[src/rtl/sound_pkg.sv]
// Shared types and event tables for the sound event arbiter.
// Tables are indexed by event number; index 0 is the highest priority.
package sound_pkg;

    typedef enum logic [1:0] {
        S_IDLE = 2'd0,
        S_PLAY = 2'd1,
        S_GAP  = 2'd2
    } state_e;

    localparam int EV_WIN     = 0;
    localparam int EV_LOSE    = 1;
    localparam int EV_SCORED  = 2;
    localparam int EV_COLLIDE = 3;

    function automatic int tone_lookup(input int ev);
        case (ev)
            EV_WIN:     tone_lookup = 8;
            EV_LOSE:    tone_lookup = 2;
            EV_SCORED:  tone_lookup = 11;
            EV_COLLIDE: tone_lookup = 5;
            default:    tone_lookup = 0;
        endcase
    endfunction

    // Durations are in video frames.
    function automatic int dur_lookup(input int ev);
        case (ev)
            EV_WIN:     dur_lookup = 30;
            EV_LOSE:    dur_lookup = 45;
            EV_SCORED:  dur_lookup = 10;
            EV_COLLIDE: dur_lookup = 3;
            default:    dur_lookup = 1;
        endcase
    endfunction

endpackage

[src/rtl/sound_prio_enc.sv]
// Combinational lowest-index-first priority encoder.
// idx_o is zero when no bit is set; qualify it with any_o.
module sound_prio_enc #(
    parameter int N = 4,
    parameter int W = 2
) (
    input  logic [N-1:0] vec_i,
    output logic [W-1:0] idx_o,
    output logic         any_o
);

    always_comb begin
        idx_o = '0;
        any_o = |vec_i;
        // Scan downwards so the lowest set index is written last.
        for (int i = N - 1; i >= 0; i--) begin
            if (vec_i[i]) begin
                idx_o = W'(i);
            end
        end
    end

endmodule

[src/rtl/sound_event_arbiter.sv]
// Arbitrates game sound events onto one tone generator: edge capture,
// fixed-priority grant, frame-timed play with preemption, then a silent gap.
module sound_event_arbiter
    import sound_pkg::*;
#(
    parameter int NUM_REQ    = 4,
    parameter int TONE_W     = 4,
    parameter int DUR_W      = 6,
    parameter int GAP_FRAMES = 2,
    localparam int ID_W      = (NUM_REQ > 1) ? $clog2(NUM_REQ) : 1
) (
    input  logic               clk,
    input  logic               resetN,
    input  logic               startOfFrame,
    input  logic [NUM_REQ-1:0] req_in,
    output logic               sound_en,
    output logic [TONE_W-1:0]  tone_sel,
    output logic [ID_W-1:0]    active_id,
    output logic               busy,
    output logic               preempted
);

    logic [NUM_REQ-1:0] req_d_q;
    logic [NUM_REQ-1:0] pending_q;
    logic [NUM_REQ-1:0] pending_d;
    logic [NUM_REQ-1:0] rise;
    logic [NUM_REQ-1:0] clr;
    state_e             state_q;
    logic [DUR_W-1:0]   dur_cnt_q;
    logic [DUR_W-1:0]   gap_cnt_q;
    logic               sound_en_q;
    logic [TONE_W-1:0]  tone_sel_q;
    logic [ID_W-1:0]    active_id_q;
    logic               busy_q;
    logic               preempted_q;

    logic [ID_W-1:0]    win_idx;
    logic               win_any;
    logic               preempt_req;
    logic               grant;
    logic [TONE_W-1:0]  grant_tone;
    logic [DUR_W-1:0]   grant_dur_raw;
    logic [DUR_W-1:0]   grant_dur;

    sound_prio_enc #(
        .N (NUM_REQ),
        .W (ID_W)
    ) u_prio_enc (
        .vec_i (pending_q),
        .idx_o (win_idx),
        .any_o (win_any)
    );

    always_comb begin
        rise          = req_in & ~req_d_q;
        preempt_req   = (state_q == S_PLAY) && win_any && (win_idx < active_id_q);
        grant         = ((state_q == S_IDLE) && win_any) || preempt_req;
        clr           = grant ? (NUM_REQ'(1) << win_idx) : '0;
        // An edge arriving on the granted bit in the same cycle survives the clear.
        pending_d     = (pending_q & ~clr) | rise;
        grant_tone    = TONE_W'(tone_lookup(int'(win_idx)));
        grant_dur_raw = DUR_W'(dur_lookup(int'(win_idx)));
        grant_dur     = (grant_dur_raw == '0) ? DUR_W'(1) : grant_dur_raw;
    end

    always_ff @(posedge clk or negedge resetN) begin
        if (!resetN) begin
            req_d_q     <= '0;
            pending_q   <= '0;
            state_q     <= S_IDLE;
            dur_cnt_q   <= '0;
            gap_cnt_q   <= '0;
            sound_en_q  <= 1'b0;
            tone_sel_q  <= '0;
            active_id_q <= '0;
            busy_q      <= 1'b0;
            preempted_q <= 1'b0;
        end else begin
            req_d_q     <= req_in;
            pending_q   <= pending_d;
            preempted_q <= 1'b0;
            case (state_q)
                S_IDLE: begin
                    if (grant) begin
                        active_id_q <= win_idx;
                        tone_sel_q  <= grant_tone;
                        dur_cnt_q   <= grant_dur;
                        sound_en_q  <= 1'b1;
                        busy_q      <= 1'b1;
                        state_q     <= S_PLAY;
                    end
                end
                S_PLAY: begin
                    // Preemption wins over expiry; the aborted event is dropped.
                    if (preempt_req) begin
                        active_id_q <= win_idx;
                        tone_sel_q  <= grant_tone;
                        dur_cnt_q   <= grant_dur;
                        preempted_q <= 1'b1;
                    end else if (startOfFrame) begin
                        if (dur_cnt_q <= DUR_W'(1)) begin
                            dur_cnt_q  <= '0;
                            sound_en_q <= 1'b0;
                            if (GAP_FRAMES > 0) begin
                                gap_cnt_q <= DUR_W'(GAP_FRAMES);
                                state_q   <= S_GAP;
                            end else begin
                                busy_q  <= 1'b0;
                                state_q <= S_IDLE;
                            end
                        end else begin
                            dur_cnt_q <= dur_cnt_q - DUR_W'(1);
                        end
                    end
                end
                S_GAP: begin
                    if (startOfFrame) begin
                        if (gap_cnt_q <= DUR_W'(1)) begin
                            gap_cnt_q <= '0;
                            busy_q    <= 1'b0;
                            state_q   <= S_IDLE;
                        end else begin
                            gap_cnt_q <= gap_cnt_q - DUR_W'(1);
                        end
                    end
                end
                default: begin
                    state_q <= S_IDLE;
                end
            endcase
        end
    end

    assign sound_en  = sound_en_q;
    assign tone_sel  = tone_sel_q;
    assign active_id = active_id_q;
    assign busy      = busy_q;
    assign preempted = preempted_q;

endmodule

[config.mk]
export PLATFORM = ihp-sg13g2
export DESIGN_NAME = sound_event_arbiter
export DESIGN_NICKNAME = d
export VERILOG_FILES = /design/src/rtl/sound_pkg.sv /design/src/rtl/sound_prio_enc.sv /design/src/rtl/sound_event_arbiter.sv
export SDC_FILE = /design/constraint.sdc
export NUM_CORES = 1
export LEC_CHECK = 0
export BUFFER_PORTS_ARGS = -buffer_cell sg13g2_buf_4
export CORE_MARGIN = 18
export CORE_UTILIZATION = 39
export CTS_CLUSTER_DIAMETER = 100
export DETAILED_ROUTE_END_ITERATION = 12
export GPL_TIMING_DRIVEN = 1
export SETUP_SLACK_MARGIN = 0.05
export SYNTH_ARGS = -nofsm -noshare
export SYNTH_HDL_FRONTEND = slang
export SYNTH_SLANG_ARGS = --single-unit
[constraint.sdc]
create_clock -name clk -period 1.2 [get_ports clk]
set_input_delay 0.12 -clock clk [delete_from_list [all_inputs] [get_ports clk]]
set_output_delay 0.12 -clock clk [all_outputs]
set_load 0.05 [all_outputs]
# Yosys cells after proc, flatten, opt, wreduce, memory -nomap -nowiden
# Index checks and enable logic that the tools add are counted.
# classes
add_sub_neg,2
mul,0
n_div,0
order_cmp,3
n_eq_ne,13
n_shift,1
n_mux,42
n_bitwise,5
n_reduce_logical,17
# op_table
operator,n
$mux 6,10
$mux 2,12
$pmux 6 s2,2
$pmux 6 s4,1
$pmux 4 s4,1
$le 6x1->1 const B,2
$mux 4,3
$ne 2x2->1 const B,6
$sub 6x1->6 const B,2
$reduce_and 5->1,2
$and 4x4->4,2
$mux 1,8
$not 4->4,2
$pmux 4 s2,1
$eq 2x2->1 const B,3
$logic_not 6->1,1
$pmux 2 s3,1
$reduce_and 3->1,2
$reduce_and 6->1,1
$reduce_bool 2->1,3
$eq 2x1->1 const B,2
$logic_not 2->1,2
$or 4x4->4,1
$pmux 1 s2,2
9 further kinds,11
# word_totals
regBits,31
latchBits,0
ram_bits,0
mem_bits_ro,0
input_bits,7
out_inout_bits,9
elab_cells,93
n_memories,0

# Longest topological paths before layout
# Gate-level depths: netlist of run 1.
# logic_depth
depth_word,11
ltp_mapped,7
depth_no_buf,6

# By module
# A second synthesis of run 1 with hierarchy kept.
# unflattened
cells_unflattened,176
area_unflattened_um2,2904.7
# modules_own_cells
mod,instances,cells_each,area_per_inst_um2,seq_area_each_um2
sound_event_arbiter,1,170,2843.1,1469.7
sound_prio_enc,1,6,61.7,0.0

# Least setup slack after synthesis of run 1
# Ideal clock, no wire load.
# synth_path
path_type,reg2reg
start,register active_id_q[0] (netlist: active_id[0])
end,register active_id_q[1] (netlist: active_id[1])
setup_ns,0.127
arrival_time_ns,1.091
required_ns,1.073
slack_ns,-0.018
stages_incl_launch_ff,7
n_path_buf,1
period_less_slack_ns,1.218
cell_sequence,dfrbpq_1 > a21o_1 > a221oi_1 > or2_2 > buf_8 > nand2_1 > o21ai_1
# synth_between
elab_chain_cells,5
word_cells_on_any_way,6
classes_between,order compare (1); eq/ne (2); reduce/logical (3)
# synth_lines
item,line_no,text
"start, declared",sound_event_arbiter.sv:33,logic [ID_W-1:0] active_id_q;
"start signal, assigned",sound_event_arbiter.sv:85,active_id_q <= win_idx;
"start signal, assigned",sound_event_arbiter.sv:96,active_id_q <= win_idx;
$lt 2x2->1 *,sound_event_arbiter.sv:56,preempt_req = (state_q == S_PLAY) && win_any && (win_idx < active_id_q);
$logic_and 1x1->1 *,sound_event_arbiter.sv:56,
$logic_or 1x1->1,sound_event_arbiter.sv:57,grant = ((state_q == S_IDLE) && win_any) || preempt_req;
$ne 2x2->1 (no line),-,
$reduce_and 3->1 (no line) *,-,
# Mark *: on every way between the ends. The rest lies on a longest branch, timed or not.
# A chain may end at the register's enable or synchronous reset.

# Worst setup path in the final report of run 1
# layout_path
start,register state_q[0]
end,register dur_cnt_q[4]
# layout_between
elab_chain_cells,6
word_cells_on_any_way,12
classes_between,eq/ne (3); mux (2); reduce/logical (7)
# layout_lines
item,line_no,text
"start, declared",sound_event_arbiter.sv:28,state_e state_q;
"start signal, assigned",sound_event_arbiter.sv:70,state_q <= S_IDLE;
"start signal, assigned",sound_event_arbiter.sv:90,state_q <= S_PLAY;
"start signal, assigned",sound_event_arbiter.sv:106,state_q <= S_GAP;
$eq 2x1->1,"sound_event_arbiter.sv:56, sound_event_arbiter.sv:82",
$logic_and 1x1->1 (2 in series),sound_event_arbiter.sv:56,
$logic_or 1x1->1,sound_event_arbiter.sv:57,
$ne 2x2->1 (no line),-,
$reduce_and 3->1 (no line),-,
"end signal, assigned",sound_event_arbiter.sv:87,dur_cnt_q <= grant_dur;
"end signal, assigned",sound_event_arbiter.sv:98,dur_cnt_q <= grant_dur;
"end signal, assigned",sound_event_arbiter.sv:112,dur_cnt_q <= dur_cnt_q - DUR_W'(1);
"end, declared",sound_event_arbiter.sv:29,logic [DUR_W-1:0] dur_cnt_q;
# Parallel ways exist; a longest one is shown, timed or not.

==> run metrics, run 1 <==
status finished clean; commonest non-fill, non-tap cells in the layout o21ai_1, dfrbpq_1, buf_4; router iterations before antenna repair 4; Final Hold Viols 0; Netlist cell types 26; Placer Congestion 0.488; post-route cell area 3380 µm²; routed vias 1335; number of max-cap violations 0; IO buf count 15; ant diodes 0; Clk Tree Root Cell buf_4; antenna violations before repair 0; H-tree Lvls 3; Worst Path Required 1.30 ns; largest net degree at the start of global routing 9; die width 121 µm; Yosys reg bits 30; die height 121 µm; Clock Latency Late Sink 0.22 ns; initial drt markers 95; overall die area 14700 µm²; core area 7070 µm²; Setup WS post-layout 0.134 ns; worst hold-check path type input port to async pin; TritonCTS Buffers 9; fin. max-slew vios 0; max-fanout violation count 0; Final TNS setup 0 ns; vias in the first global route 1393; Place WS 0.0723 ns; Metal3 WL 2.25 mm; GRT Residual Overflow 0; clock transition at the registers of the reported paths 0.04 ns; Initial Util 0.403; clock tree from TritonCTS done; Crit. End Element flip-flop; CP startpoint kind flip-flop; post-route clock period utilization 0.889; Netlist Area Pre-Place 2840 µm²; worst r2r path cells 6; # setup viols final 0; Metal4 WL 76 µm; Tapcells 0; Layout Nets 226; row count 22; most common cell after layout, fill and taps aside o21ai_1; global-route wire length before repair 7.83 mm; P per Cell Area 1210 nW/µm²; relative slew slack 0.909; Inst Count DP 203; P_leak 247 nW; Clock Sinks 30; Max FO, Critical Path 6; wire length per cell 21.5 µm; part of the Yosys area used for sequential elements 0.517; WL final 4.81 mm; drt drc 0; fmax 938 MHz; Syn-to-layout area delta 18.9%; min Tclk post-route 1.07 ns; Total GRT Usage 0.0498; Worst Path Arrival 1.16 ns; clk_skew 0.00633 ns; hold_ws 0.100 ns; post-route ant nets 0; Post-Syn Instances 176; unrepaired setup endpoints after global routing false; VDD IR max 10200 µV; Placed Instance Area 3110 µm²; Syn Nets 183; critical path type flip-flop to flip-flop; DP HPWL 3.56 mm; share of post-route cells with drive strength above 1 0.175; boundary pin count 16; Metal2 Wirelength 2.48 mm; CTS Buffer Depth 2; Mean Syn Cell Area 16.2 µm²; Finished Layout Cells 223; post-layout util 0.479; Worst-Margin Slew 0.227 ns; Via density 5.99; Final Power 4.09 mW; YS warnings 1
## sequential cells by signal (all words and copies together), names as in the netlist
register   flops
gap_cnt_q      6
busy           1
preempted      1
state_q        2
dur_cnt_q      6
req_d_q        4
active_id      2
sound_en       1
tone_sel       3
pending_q      4
## logic make-up (layout without fill, tap and decap cells)
group	after synthesis	after routing	synth area share
AOI/OAI and AO/OA	52	52	0.180
muxes	6	6	0.0389
DFF	30	30	0.517
and+or+nand+nor	69	69	0.208
buffers and inverters	19	66	0.0568
## where the power goes
group	switching, mW	total, mW	internal (mW)
Sequential	0.225	2.05	1.83
Clock	0.252	0.568	0.316
Combinational	0.803	1.47	0.663
Total	1.28	4.09	2.81
## cell usage after synthesis
cell	count	area, µm²
a21o_1	6	76.2
a21o_2	1	14.5
a21oi_1	12	109
a221oi_1	1	14.5
a22oi_1	4	43.4
and2_1	4	36.3
buf_1	2	14.5
buf_8	3	70.8
dfrbpq_1	30	1470
inv_1	14	76.2
mux2_1	5	90.7
mux2_2	1	20.0
nand2_1	14	102
nand2b_1	7	63.5
nand3_1	4	36.3
nand3b_1	1	12.7
nand4_1	1	10.9
nor2_1	16	116
nor2b_1	6	54.4
nor3_1	8	72.6
nor4_1	2	21.8
o21ai_1	28	254
or2_1	3	27.2
or2_2	1	10.9
or3_1	1	12.7
or4_1	1	14.5
## final cells by class
class | instances | area [µm²]
sequential | 30 | 1480
clock buffer | 13 | 160
inverter | 14 | 76.2
multi-input combinational | 127 | 1240
fill | 427 | 3680
clock inverter | 2 | 10.9
timing repair buffer | 37 | 419
## routing by layer
| metal | share of wire | GRT usage | vias up |
|---|---|---|---|
| Metal1 | - | - | 722 |
| Metal4 | 0.016 | 0 | 0 |
| Metal2 | 0.52 | 0.119 | 581 |
| Metal3 | 0.47 | 0.0841 | 32 |
| Metal5 | 0 | 0 | - |
## timing repair
action | CTS | global route
endpoints found under the setup margin | 1 | 11
endpoints found under the hold margin | 4 | 0
hold buffers | 4 | 0
setup buffers | 0 | 1
pin swaps | 1 | 1
resized for setup | 0 | 8
## worst max-delay path, stage by stage (launching register included)
cell,delay (ns)
dfrbpq_1,0.23
nor2b_1,0.18
nand2_1,0.13
inv_1,0.06
o21ai_1,0.12
buf_2,0.12
o21ai_1,0.09
## final timing paths
path	from	to	slack [ns]
worst max register to register	state_q[0]	dur_cnt_q[4]	0.13
min in group clk	startOfFrame	gap_cnt_q[2]	0.16
worst min register to register	req_d_q[2]	pending_q[2]	0.26
worst max-delay path	state_q[0]	dur_cnt_q[4]	0.13
max in group asynchronous	resetN	busy	0.81
worst min-delay path	resetN	active_id[0]	0.10
Note: power is estimated with default switching activity, not from simulation.
==> run 2: changes to the inputs <==
--- a/config.mk
+++ b/config.mk
@@ -8,9 +8,9 @@
 export BUFFER_PORTS_ARGS = -buffer_cell sg13g2_buf_4
 export CORE_MARGIN = 18
 export CORE_UTILIZATION = 39
-export CTS_CLUSTER_DIAMETER = 100
 export DETAILED_ROUTE_END_ITERATION = 12
 export GPL_TIMING_DRIVEN = 1
+export RECOVER_POWER = 100
 export SETUP_SLACK_MARGIN = 0.05
 export SYNTH_ARGS = -nofsm -noshare
 export SYNTH_HDL_FRONTEND = slang
==> run metrics, run 2 (same netlist as run 1, synthesis figures left out) <==
CP startpoint kind flip-flop; Regs by FF count dur_cnt_q (6), gap_cnt_q (6); overall die area 14700 µm²; boundary pin count 16; Placer Congestion 0.488; most common cell after layout, fill and taps aside buf_1; Total GRT Usage 0.0498; Tapcells 0; P per Cell Area 1210 nW/µm²; clock tree from TritonCTS done; Layout Nets 226; IO buf count 15; Setup WS post-layout 0.100 ns; share of post-route cells with drive strength above 1 0.103; Clock Latency Late Sink 0.22 ns; fillcell total 436; routed vias 1347; Crit. End Element flip-flop; GRT Residual Overflow 0; relative slew slack 0.910; wire length per cell 21.7 µm; commonest non-fill, non-tap cells in the layout buf_1, o21ai_1, dfrbpq_1; worst r2r path cells 7; WL final 4.84 mm; min Tclk post-route 1.10 ns; unrepaired setup endpoints after global routing false; Metal4 WL 75 µm; max-fanout violation count 0; clock transition at the registers of the reported paths 0.04 ns; CTS Buffer Depth 2; Clk Tree Root Cell buf_4; fin. max-slew vios 0; router iterations before antenna repair 4; clk_skew 0.00699 ns; critical path type flip-flop to flip-flop; Via density 6.04; Final Power 4.00 mW; DP HPWL 3.56 mm; die height 121 µm; Place WS 0.0723 ns; Metal3 WL 2.30 mm; Worst Path Arrival 1.20 ns; r2r setup slk 0.10 ns; Worst-Margin Slew 0.226 ns; worst hold-check path type input port to flip-flop; row count 22; P_leak 248 nW; largest net degree at the start of global routing 9; antenna violations before repair 0; VDD IR max 10700 µV; H-tree Lvls 3; number of max-cap violations 0; hold_ws 0.160 ns; initial drt markers 89; status finished clean; global-route wire length before repair 7.83 mm; fmax 909 MHz; WHS Path Cells 4; core area 7070 µm²; post-route ant nets 0; Metal2 Wirelength 2.46 mm; drt drc 0; die width 121 µm; # setup viols final 0; TritonCTS Buffers 9; Initial Util 0.403; ant diodes 0; post-route clock period utilization 0.917; Worst Path Required 1.30 ns; Final Hold Viols 0; Syn-to-layout area delta 16.1%; vias in the first global route 1393; Clock Sinks 30; Max FO, Critical Path 7; Final TNS setup 0 ns
[run 2: cell types whose count changed in the layout (fill, tap and decap cells not counted)]
cell | previous run | this run
nor2_1 | 15 | 16
nor2_2 | 1 | 0
a21o_2 | 1 | 0
buf_1 | 19 | 29
buf_4 | 24 | 10
a21o_1 | 6 | 7
dlygate4sd2_1 | 0 | 4
[run 2: cell type report]
type	instances	area [µm²]	share of cell area
multi-input combinational	127	1230	0.373
sequential	30	1480	0.448
clock inverter	2	10.9	0.00329
clock buffer	13	160	0.0483
timing repair buffer	37	347	0.105
inverter	14	76.2	0.0231
[run 2: path summary, 6_finish.rpt]
kind,from,to
worst max-delay path,pending_q[1],dur_cnt_q[4]
worst min-delay path,startOfFrame,gap_cnt_q[2]
worst max register to register,pending_q[1],dur_cnt_q[4]
worst min register to register,req_d_q[2],pending_q[2]
max in group asynchronous,resetN,busy
min in group asynchronous,resetN,active_id[0]
[run 2: through the flow]
step | std cells | area, µm² | util
floorplan | 176 | 2850 | -
global route | 223 | 3300 | 0.468
finish | 223 | 3300 | 0.468
detailed placement | 203 | 3110 | 0.440
global placement | 203 | 3110 | 0.440
CTS | 222 | 3340 | 0.473
[run 2: metal layers]
layer / track usage / up-vias / part of all wire
Metal5: 0 / - / 0
Metal4: 0 / 0 / 0.016
Metal3: 0.0841 / 28 / 0.48
Metal2: 0.119 / 597 / 0.51
Metal1: - / 722 / -
[run 2: worst max-delay path: stages (launching register included)]
cell and delay (ns):
dfrbpq_2 0.22, nor2_1 0.14, a21oi_2 0.11, nand2_1 0.08, inv_1 0.05, o21ai_1 0.18, buf_2 0.14, o21ai_1 0.07
[run 2: power breakdown]
part,internal [mW],switching (mW)
Sequential,1.83,0.217
Clock,0.316,0.251
Combinational,0.587,0.802
Total,2.73,1.27
[run 2: repair_timing]
action                                  4_1_cts  5_1_grt
endpoints found under the hold margin         4        0
setup buffers                                 0        1
pin swaps                                     1        1
hold buffers                                  4        0
gates resized for setup                       0        8
endpoints found under the setup margin        1       11
==> run 3: changes to the inputs <==
--- a/config.mk
+++ b/config.mk
@@ -6,6 +6,7 @@
 export NUM_CORES = 1
 export LEC_CHECK = 0
 export BUFFER_PORTS_ARGS = -buffer_cell sg13g2_buf_4
+export CORE_ASPECT_RATIO = 1.25
 export CORE_MARGIN = 18
 export CORE_UTILIZATION = 39
 export DETAILED_ROUTE_END_ITERATION = 12
==> run metrics, run 3 (same netlist as run 1, synthesis figures left out) <==
status finished clean; CP startpoint kind flip-flop; # setup viols final 0; VDD IR max 5280 µV; fin. max-slew vios 0; Regs by FF count dur_cnt_q (6), gap_cnt_q (6); worst r2r path cells 6; ant diodes 0; vias in the first global route 1387; Initial Util 0.397; commonest non-fill, non-tap cells in the layout buf_1, o21ai_1, dfrbpq_1; max-fanout violation count 0; row count 25; GR Layer Usage Metal2 0.135; die height 131 µm; WHS Path Cells 3; Metal4 WL 114 µm; worst r2r dst dur_cnt_q[3]; clock transition at the registers of the reported paths 0.04 ns; clock tree from TritonCTS done; Metal3 WL 2.10 mm; P_leak 253 nW; unrepaired setup endpoints after global routing false; Crit. End Element flip-flop; H-tree Lvls 3; worst hold-check path type input port to flip-flop; P per Cell Area 1200 nW/µm²; Worst Path Required 1.30 ns; layer with the highest usage Metal2; boundary pin count 16; Clock Latency Late Sink 0.23 ns; HP Start startOfFrame; WL final 5.07 mm; Final TNS setup 0 ns; overall die area 14800 µm²; Place WS 0.0790 ns; Setup WS post-layout 0.0975 ns; die width 112 µm; fmax 907 MHz; DP HPWL 3.84 mm; Via density 6.18; worst reg2reg startpoint pending_q[1]; post-route ant nets 0; number of max-cap violations 0; Clock Sinks 30; Inst Count DP 208; core area 7170 µm²; Worst Setup SP pending_q[1]; Max FO, Critical Path 8; Finished Layout Cells 228; fillcell total 436; Hold Path End state_q[1]; most common cell after layout, fill and taps aside buf_1; Layout Nets 230; r2r setup slk 0.1 ns; Total GRT Usage 0.0524; Metal3 Usage GRT 0.0803; Syn-to-layout area delta 17.6%; global-route wire length before repair 8.37 mm; GRT Residual Overflow 0; relative slew slack 0.904; Placer Congestion 0.473; clk_skew 0.00931 ns; IO buf count 15; initial drt markers 91; min Tclk post-route 1.10 ns; Tapcells 0; routed vias 1410; router iterations before antenna repair 4; share of post-route cells with drive strength above 1 0.0965; wire length per cell 22.2 µm; Worst Path Arrival 1.20 ns; Post-CTS Setup Inserts 0; Clk Tree Root Cell buf_4; critical path type flip-flop to flip-flop; post-route clock period utilization 0.919; TritonCTS Buffers 9; CTS Buffer Depth 2; GR Util Metal4 0; Metal2 Wirelength 2.84 mm; Worst-Margin Slew 0.241 ns; Final Hold Viols 0; largest net degree at the start of global routing 9; Final Power 4.03 mW; drt drc 0; antenna violations before repair 0
run 3: cell types whose count changed in the layout (fill, tap and decap cells not counted), sizes merged:
cell,previous run,this run
buf,42,47
run 3: area by class of cell:
class / count / area, µm² / share of cell area
timing repair buffer: 41 / 370 / 0.111
multi-input combinational: 127 / 1240 / 0.372
inverter: 14 / 76.2 / 0.0228
clock buffer: 14 / 167 / 0.0499
clock inverter: 2 / 10.9 / 0.00325
sequential: 30 / 1480 / 0.441
run 3: worst max-delay path by stage:
stage	end	slack [ns]	cells past startpoint
2_1_floorplan	tone_sel[1]	0.07	6
3_3_place_gp	dur_cnt_q[0]	0.1	5
3_5_place_dp	dur_cnt_q[0]	0.08	5
4_1_cts	tone_sel[1]	0.06	6
5_1_grt	gap_cnt_q[0]	0.04	6
6_report	dur_cnt_q[3]	0.1	6
run 3: timing repair:
item / 4_1_cts / 5_1_grt
endpoints found under the hold margin: 4 / 0
setup endpoints to repair: 0 / 16
hold buffers: 4 / 0
gates resized for setup: 0 / 8
run 3: metal layers:
| layer | part of all wire | vias to the layer above |
|---|---|---|
| Metal5 | 0.0028 | - |
| Metal1 | - | 725 |
| Metal4 | 0.022 | 4 |
| Metal2 | 0.56 | 641 |
| Metal3 | 0.41 | 40 |
run 3: through the flow:
stage                     hold WS, ns  cell area, µm²   util
after floorplan                 0.152            2850      -
after global placement          0.215            3140  0.438
after detailed placement        0.215            3140  0.438
after CTS                      0.0972            3380  0.472
after global routing            0.115            3350  0.467
final                           0.132            3350  0.467
run 3: critical path, cell delays in order (launching register included):
cell      delay (ns)
dfrbpq_2        0.22
nor2_1          0.11
a21oi_2         0.12
nand2_1         0.07
inv_1           0.04
o21ai_1         0.21
mux2_1          0.21
run 3: power breakdown:
part / total [mW] / internal, mW / switching (mW)
clock network: 0.581 / 0.325 / 0.256
logic: 1.40 / 0.586 / 0.813
registers: 2.04 / 1.82 / 0.220
total: 4.03 / 2.74 / 1.29
